===== src/rtl/txtlcd_pkg.sv =====
// Shared definitions for the text-LCD character buffer.
// Holds the buffer FSM state type and the control/fill character codes.
package txtlcd_pkg;

  typedef enum logic {
    ST_CLEAR = 1'b0,
    ST_IDLE  = 1'b1
  } state_t;

  localparam logic [7:0] CHR_LF    = 8'h0A;
  localparam logic [7:0] CHR_FF    = 8'h0C;
  localparam logic [7:0] CHR_CR    = 8'h0D;
  localparam logic [7:0] CHR_SPACE = 8'h20;

endpackage


===== src/rtl/txtlcd_ram.sv =====
// Character cell memory: DEPTH x 8, one synchronous write port and one
// asynchronous read port. Reads beyond DEPTH return a space. A read of the
// address being written returns the old content until the clock edge.
// Ports:
//   clk   - write clock (rising edge)
//   we    - write enable
//   waddr - write address
//   wdata - write data
//   raddr - read address
//   rdata - read data (combinational)
module txtlcd_ram
  import txtlcd_pkg::*;
#(
  parameter int DEPTH     = 80,
  parameter int ADDR_BITS = 7
) (
  input  logic                 clk,
  input  logic                 we,
  input  logic [ADDR_BITS-1:0] waddr,
  input  logic [7:0]           wdata,
  input  logic [ADDR_BITS-1:0] raddr,
  output logic [7:0]           rdata
);

  logic [7:0] mem [DEPTH];

  always_ff @(posedge clk) begin
    if (we) begin
      mem[waddr] <= wdata;
    end
  end

  always_comb begin
    rdata = CHR_SPACE;
    if (int'(raddr) < DEPTH) begin
      rdata = mem[raddr];
    end
  end

endmodule


===== src/rtl/txtlcd_textbuf.sv =====
// Text buffer between a character producer and a text LCD controller.
// Printable codes are written at the cursor, LF/CR move the cursor, FF
// sweeps the whole buffer to spaces. The LCD controller reads cells
// combinationally and gets a one-cycle update pulse after each change.
// Ports:
//   in_clk         - clock (rising edge)
//   in_rst         - asynchronous active-high reset
//   in_char        - character / control code
//   in_char_valid  - in_char is valid
//   out_char_ready - character accepted this cycle (IDLE only)
//   in_mem_addr    - controller read address
//   out_mem_word   - character at in_mem_addr
//   out_update     - one-cycle refresh request
//   out_cursor     - current write address
module txtlcd_textbuf
  import txtlcd_pkg::*;
#(
  parameter int LCD_SIZE  = 80,
  parameter int LCD_COLS  = 20,
  parameter int ADDR_BITS = 7
) (
  input  logic                 in_clk,
  input  logic                 in_rst,
  input  logic [7:0]           in_char,
  input  logic                 in_char_valid,
  output logic                 out_char_ready,
  input  logic [ADDR_BITS-1:0] in_mem_addr,
  output logic [7:0]           out_mem_word,
  output logic                 out_update,
  output logic [ADDR_BITS-1:0] out_cursor
);

  localparam int LCD_ROWS = LCD_SIZE / LCD_COLS;

  state_t                 state_q, state_d;
  logic [ADDR_BITS-1:0]   clr_addr_q;
  logic [ADDR_BITS-1:0]   row_q, col_q;
  logic [ADDR_BITS-1:0]   row_next;
  logic [ADDR_BITS-1:0]   cursor;
  logic                   update_q;
  logic                   clr_last;
  logic                   accept;
  logic                   we;
  logic [ADDR_BITS-1:0]   waddr;
  logic [7:0]             wdata;

  // Cursor is kept as row/column so LF/CR never need a divide.
  assign cursor   = ADDR_BITS'(int'(row_q) * LCD_COLS + int'(col_q));
  assign row_next = (row_q == ADDR_BITS'(LCD_ROWS - 1)) ? '0 : row_q + 1'b1;
  assign clr_last = (clr_addr_q == ADDR_BITS'(LCD_SIZE - 1));

  assign out_char_ready = (state_q == ST_IDLE);
  assign out_update     = update_q;
  assign out_cursor     = cursor;

  always_comb begin
    state_d = state_q;
    accept  = 1'b0;
    we      = 1'b0;
    waddr   = clr_addr_q;
    wdata   = CHR_SPACE;
    case (state_q)
      ST_CLEAR: begin
        we = 1'b1;
        if (clr_last) begin
          state_d = ST_IDLE;
        end
      end
      ST_IDLE: begin
        accept = in_char_valid;
        if (accept) begin
          case (in_char)
            CHR_FF:         state_d = ST_CLEAR;
            CHR_LF, CHR_CR: ;
            default: begin
              we    = 1'b1;
              waddr = cursor;
              wdata = in_char;
            end
          endcase
        end
      end
      default: state_d = ST_CLEAR;
    endcase
  end

  always_ff @(posedge in_clk or posedge in_rst) begin
    if (in_rst) begin
      state_q    <= ST_CLEAR;
      clr_addr_q <= '0;
      row_q      <= '0;
      col_q      <= '0;
      update_q   <= 1'b0;
    end else begin
      state_q  <= state_d;
      update_q <= 1'b0;
      if (state_q == ST_CLEAR) begin
        if (clr_last) begin
          clr_addr_q <= '0;
          update_q   <= 1'b1;
        end else begin
          clr_addr_q <= clr_addr_q + 1'b1;
        end
      end
      if (accept) begin
        case (in_char)
          CHR_FF: begin
            clr_addr_q <= '0;
            row_q      <= '0;
            col_q      <= '0;
          end
          CHR_LF: begin
            col_q    <= '0;
            row_q    <= row_next;
            update_q <= 1'b1;
          end
          CHR_CR: begin
            col_q    <= '0;
            update_q <= 1'b1;
          end
          default: begin
            if (col_q == ADDR_BITS'(LCD_COLS - 1)) begin
              col_q <= '0;
              row_q <= row_next;
            end else begin
              col_q <= col_q + 1'b1;
            end
            update_q <= 1'b1;
          end
        endcase
      end
    end
  end

  txtlcd_ram #(
    .DEPTH    (LCD_SIZE),
    .ADDR_BITS(ADDR_BITS)
  ) u_ram (
    .clk  (in_clk),
    .we   (we),
    .waddr(waddr),
    .wdata(wdata),
    .raddr(in_mem_addr),
    .rdata(out_mem_word)
  );

endmodule


===== config.mk =====
export PLATFORM = ihp-sg13g2
export DESIGN_NAME = txtlcd_textbuf
export DESIGN_NICKNAME = d
export VERILOG_FILES = /design/src/rtl/txtlcd_pkg.sv /design/src/rtl/txtlcd_ram.sv /design/src/rtl/txtlcd_textbuf.sv
export SDC_FILE = /design/constraint.sdc
export NUM_CORES = 1
export LEC_CHECK = 0
export ABC_AREA = 1
export ABC_CLOCK_PERIOD_IN_PS = 3200
export BUFFER_PORTS_ARGS = -buffer_cell sg13g2_buf_2
export CELL_PAD_IN_SITES_DETAIL_PLACEMENT = 0
export CELL_PAD_IN_SITES_GLOBAL_PLACEMENT = 2
export CORE_MARGIN = 22
export CORE_UTILIZATION = 30
export DETAILED_ROUTE_END_ITERATION = 8
export PLACE_DENSITY_LB_ADDON = 0.25
export SLEW_MARGIN = 5
export SYNTH_ARGS = -nofsm -noshare
export SYNTH_HDL_FRONTEND = slang
export SYNTH_SLANG_ARGS = --single-unit

===== constraint.sdc =====
create_clock -name in_clk -period 3.2 [get_ports in_clk]
set_input_delay 0.16 -clock in_clk [delete_from_list [all_inputs] [get_ports in_clk]]
set_output_delay 0.16 -clock in_clk [all_outputs]
set_load 0.1 [all_outputs]

==> impl_metrics.ini, run 1 <==
[global_route]
grt_pass1_wl_um = 268000
grt_antenna_before_repair = 0
groute.usage.overall_pct = 8.66
grt_start_max_net_pins = 17
grt.overflow.total = 0
grt_pass1_vias = 34000

[critical_path]
crit_path_start_kind = input port
max_stage_delay_ns = 0.54
path_buf_inv = 6
critPathRequiredTime_ns = 3.04
cp_max_fo = 8
end_kind = output pin
arrival_ns = 2.72
r2r_setup_slack_ns = 0.64
path_cells = buf_2, inv_1, buf_8, buf_1, buf_1, o21ai_1, nand3_1, nand3_1, a21oi_1, nor3_1, a22oi_1, buf_16
worstSetupPathType = input port to output pin
slowest_stage = inv_1
path_delay_family = buffers and inverters

[timing]
slew_headroom_pct = 58.0
period_minus_slack_ns = 2.88
worst_pin_slew_ns = 1.05
fin_setup_tns_ns = 0
maxSlewViolCount = 0
max_freq_mhz = 347
post-route-period-util_pct = 89.9
setup_viol = 0
hold_viol_final = 0
clock-skew-final_ns = 0.0106
rsz0062_at_grt = no
drv_fanout = 1

[cts]
clkSlewWorstSetupHoldPaths_ns = 0.03
cts.path.max_buffers = 3
clkSinkCount = 663
insertion_delay_ns = 0.37
clk_root_buffer_cell = buf_16
numCtsBuffers = 100
cts_tree = done
htreeDepth = 4

[routing]
detail_route.wl_per_cell_um = 32.7
first_iter_violations = 1366
ant_nets = 0
vias_per_cell = 5.72
via_count = 32200
firstDrtPassIters = 5
post-route-drc-count = 0
drt_wl_total_um = 184000

[synth]
synthMuxAreaShare_pct = 0
syn_area_um2 = 68900
synth_compound_area_share_pct = 5.77
ys_types = 32
yosysTopAreaCell = dfrbpq_1
synth_area_leaders = dfrbpq_1 47%, nand2_1 15%, nand3_1 13%
synth.most_common_cell = nand2_1
ys.flop_type = dfrbpq_1
synthTopCellsByCount = 1390 x nand2_1, 1002 x nand3_1, 663 x dfrbpq_1, 282 x nand2b_1, 190 x a21oi_1
synth_warnings = 1
synth_comb_area_leader = simple AND/OR/NAND/NOR gates
yosysSeqAreaShare_pct = 47.1
synthSimpleGateAreaFrac_pct = 34.7
synth-xor-area-share_pct = 0.190
synthCells = 4645
yosys.area.top_type_share_pct = 47.1
syn_area_per_cell_um2 = 14.8
postSynthRegisterBits = 663

[die]
fp.dieH_um = 523
num_io_pins = 35
chipWidth_um = 523
rows = 126
nWellTaps = 0
core_area_um2 = 228000
die_area_um2 = 274000
start_util_pct = 30.2

[cells_and_area]
drive_above_1_share_pct = 5.59
syn_to_final_growth_pct = 12.5
multi_input_area_um2 = 28000
antennaDiodeCount = 0
final_cell_area_um2 = 77500
final.fill_count = 15300
seqCellArea_um2 = 32500
final_nets = 5639

[power]
swShare_pct = 26.3
pwr-share-clk_pct = 26.8
pwr-share-comb_pct = 21.1
seq_power_share_pct = 52.1
powerDensity_nw_per_um2 = 380
p_sw_mw = 7.75
peakVddDrop_mv = 14.5
leakage_nw = 9670
p_int_mw = 21.7
finalPower_mw = 29.4

[run_status]
violations = fanout limit
status = finished, violations left

[worst_hold_path]
hp-class = input port to async pin

[flow_run]
drv_cap = 0

[placed_design]
routabilityCongestion = 0.468
hpwl_um = 140000
post_dp_cell_area_um2 = 72300
io_buffers = 34
-- per-stage QoR --
step,cells,hold WS (ns),util (%),setup slack [ns]
2_1_floorplan,5284,0.263,-,0.946
3_3_place_gp,5517,0.273,31.7,0.223
3_5_place_dp,5518,0.276,31.7,0.266
4_1_cts,5633,0.00842,34.0,0.258
5_1_grt,5633,0.0175,34.0,0.0931
6_report,5633,0.0967,34.0,0.322
-- flip-flops by register name, summed over array words and instances, names as in the netlist --
name	flops
col_q	7
out_char_ready	1
u_ram.mem	640
row_q	7
clr_addr_q	7
out_update	1
-- power groups by stage --
stage | combinational [mW] | clock [mW] | sequential, mW
CTS | 6.26 | 7.97 | 15.3
global placement | 6.21 | 0 | 15.4
floorplan | 5.80 | 0 | 15.1
detailed placement | 6.24 | 0 | 15.4
global route | 6.97 | 8.29 | 15.5
finish | 6.21 | 7.90 | 15.3
-- logic make-up (layout without fill, tap and decap cells) --
| family | Yosys count | in the layout |
|---|---|---|
| AND/OR/NAND/NOR | 2899 | 2899 |
| flip-flops | 663 | 663 |
| buffers and inverters | 653 | 1002 |
| AO/OA/AOI/OAI | 420 | 420 |
| XOR/XNOR | 9 | 9 |
| other | 1 | 640 |
-- placed cells by master, fill, tap and decap left out, types with 9 or more instances in the layout --
master / synthesis / layout
nor2b_2: 10 / 10
nand2b_1: 282 / 282
a22oi_1: 11 / 11
nand2_2: 18 / 18
nand4_1: 82 / 82
buf_4: 101 / 15
o21ai_1: 181 / 181
dfrbpq_1: 663 / 663
nand2_1: 1390 / 1390
nor2_1: 66 / 66
nor3_1: 24 / 24
buf_1: 120 / 565
tiehi: 1 / 640
buf_16: 55 / 121
inv_1: 161 / 162
nor2_2: 9 / 9
a21o_1: 35 / 35
nand3_1: 1002 / 1002
a21oi_1: 190 / 190
buf_2: 162 / 107
buf_8: 47 / 24
-- per-layer routing --
metal	track usage, %	wire length, um	up-vias
Metal5	0	23	-
Metal1	-	-	17100
Metal3	15.0	87300	389
Metal4	0.0273	3010	4
Metal2	20.0	93900	14800
-- area by class of cell --
class,instances,area share [%]
tie cells,640,5.99
flip-flops and latches,663,41.9
clock buffers,113,6.62
repair buffers,720,8.05
inverters,168,1.23
multi-input cells,3328,36.2
clock inverters,1,0.00702
-- worst paths after layout --
path | start | depth (start not counted) | end
min | in_rst | 2 | out_update
min reg2reg | u_ram.mem[21][7] | 2 | u_ram.mem[21][7]
max reg2reg | out_char_ready | 14 | u_ram.mem[12][7]
min in group in_clk | in_char[2] | 4 | out_update
max | in_mem_addr[2] | 12 | out_mem_word[3]
max in group asynchronous | in_rst | 3 | clr_addr_q[1]
-- repair_timing --
action | CTS | global route
hold buffers | 1 | 0
endpoints found under the hold margin | 1 | 0
gates resized for setup | 0 | 0
setup buffers | 0 | 0
(Power assumes the default switching activity.)
==> inputs of run 2 (changes only) <==
- CELL_PAD_IN_SITES_GLOBAL_PLACEMENT: 2 -> 1
==> run 2 against run 1 <==
Against the previous run:
- the flow still finishes with violations (fanout limit)
- sequential share of layout area is 0.22 points higher
- utilization fell by 0.18 points
- maximum frequency shrank 0.76%
- final cell count shrank 0.44%
- critical path depth up 1
- flip-flop and latch count did not move
- highest routed layer unchanged
- critical endpoint is now u_ram.mem[7][3]
==> impl_metrics.ini, run 2 (synthesized netlist as in run 1, its figures left out) <==
[worst_hold_path]
min_path_cells = 4
hp-class = input port to register

[routing]
detail_route.wl_per_cell_um = 31.0
post-route-drc-count = 0
first_iter_violations = 1530
drt_wl_total_um = 174000
firstDrtPassIters = 5
ant_nets = 0
via_count = 32100
vias_per_cell = 5.72

[cells_and_area]
antennaDiodeCount = 0
final_common_cell = nand2_1
final_cell_area_um2 = 77100
regMostFlops = u_ram.mem
drive_above_1_share_pct = 5.39
seqCellArea_um2 = 32500
multi_input_area_um2 = 28000
final_nets = 5614
final.fill_count = 15300
mostFrequentLayoutCells = 1390 x nand2_1, 1002 x nand3_1, 663 x dfrbpq_1, 640 x tiehi, 552 x buf_1
largest_reg_flops = 640
syn_to_final_growth_pct = 11.9

[power]
p_int_mw = 21.6
p_sw_mw = 7.58
leakage_nw = 9710
swShare_pct = 26.0
pwr-share-comb_pct = 20.7
seq_power_share_pct = 52.4
pwr-share-clk_pct = 26.9
peakVddDrop_mv = 12.6
powerDensity_nw_per_um2 = 379

[placed_design]
post_dp_cell_area_um2 = 71900
hpwl_um = 131000
io_buffers = 34
routabilityCongestion = 0.467
preCtsSetupSlack_ns = 0.260

[critical_path]
end_kind = register
cp_max_fo = 8
arrival_ns = 3.14
critPathRequiredTime_ns = 3.44
reg2reg_depth = 13
worstSetupPathType = register to register
crit_path_start_kind = register

[run_status]
violations = fanout limit
status = finished, violations left

[global_route]
grt_antenna_before_repair = 1
groute.usage.overall_pct = 8.18
grt_pass1_wl_um = 256000
grt.overflow.total = 0
grt_pass1_vias = 33300
grt_start_max_net_pins = 17

[timing]
setup_viol = 0
fin_ws_ns = 0.300
maxSlewViolCount = 0
max_freq_mhz = 345
period_minus_slack_ns = 2.90
clock-skew-final_ns = 0.0118
hold_viol_final = 0
slew_headroom_pct = 67.6
rsz0062_at_grt = no
whs_ns = 0.149
fin_setup_tns_ns = 0
worst_pin_slew_ns = 0.811
drv_fanout = 1
post-route-period-util_pct = 90.6

[cts]
cts_tree = done
numCtsBuffers = 100
clkSlewWorstSetupHoldPaths_ns = 0.03
cts.path.max_buffers = 3
clk_root_buffer_cell = buf_16
htreeDepth = 4
cts_setup_buffers = 0
insertion_delay_ns = 0.36
clkSinkCount = 663

[die]
die_area_um2 = 274000
nWellTaps = 0
start_util_pct = 30.2
num_io_pins = 35
rows = 126
chipWidth_um = 523
fp.dieH_um = 523
core_area_um2 = 228000

[flow_run]
drv_cap = 0
[run 2: cell count changes in the layout (fill, tap and decap cells not counted), sizes merged]
| cell | change |
|---|---|
| buf | -26 |
| dlygate4sd3 | +1 |
[run 2: per-stage QoR]
step	power [mW]	util, %	std cells
6_report	29.2	33.8	5608
5_1_grt	30.6	33.8	5608
4_1_cts	29.4	33.8	5608
3_5_place_dp	21.5	31.5	5492
3_3_place_gp	21.4	31.5	5492
2_1_floorplan	20.9	-	5284
[run 2: metal layers]
| layer | routed length, um | GRT usage [%] |
|---|---|---|
| Metal5 | 33 | 0 |
| Metal4 | 3220 | 0.0333 |
| Metal3 | 84600 | 14.5 |
| Metal2 | 85900 | 18.5 |
[run 2: cell type report]
type	count	area share, %
tie cells	640	6.03
clock inverters	1	0.00706
inverters	168	1.24
flip-flops and latches	663	42.1
clock buffers	113	6.65
multi-input cells	3328	36.4
repair buffers	695	7.56
[run 2: worst paths after layout]
path	start	end	slack, ns
hold reg to reg	u_ram.mem[70][2]	u_ram.mem[70][2]	0.28
setup / recovery	out_char_ready	u_ram.mem[7][3]	0.30
hold / removal	in_char[2]	out_update	0.15
min in group asynchronous	in_rst	out_update	0.42
max in group asynchronous	in_rst	clr_addr_q[2]	2.24
setup reg to reg	out_char_ready	u_ram.mem[7][3]	0.30
[run 2: repair_timing]
action,in CTS,in global routing
endpoints found under the hold margin,3,0
resized for setup,0,0
hold buffers,2,0
[run 2: critical path: stages (launching register included)]
cell and delay, ns:
dfrbpq_1 0.25, nand2_1 0.11, a21oi_2 0.10, nand2_2 0.16, buf_1 0.18, buf_1 0.16, o21ai_1 0.28, inv_4 0.07
nor2_2 0.18, buf_1 0.21, buf_1 0.18, nand4_1 0.69, nand2_1 0.14, nand2_1 0.06
[run 2: power by group through the flow]
stage	Combinational, mW	Sequential (mW)	Clock [mW]
2_1_floorplan	5.80	15.1	0
3_3_place_gp	6.02	15.4	0
3_5_place_dp	6.06	15.4	0
4_1_cts	6.08	15.3	7.96
5_1_grt	6.79	15.5	8.28
6_report	6.06	15.3	7.86
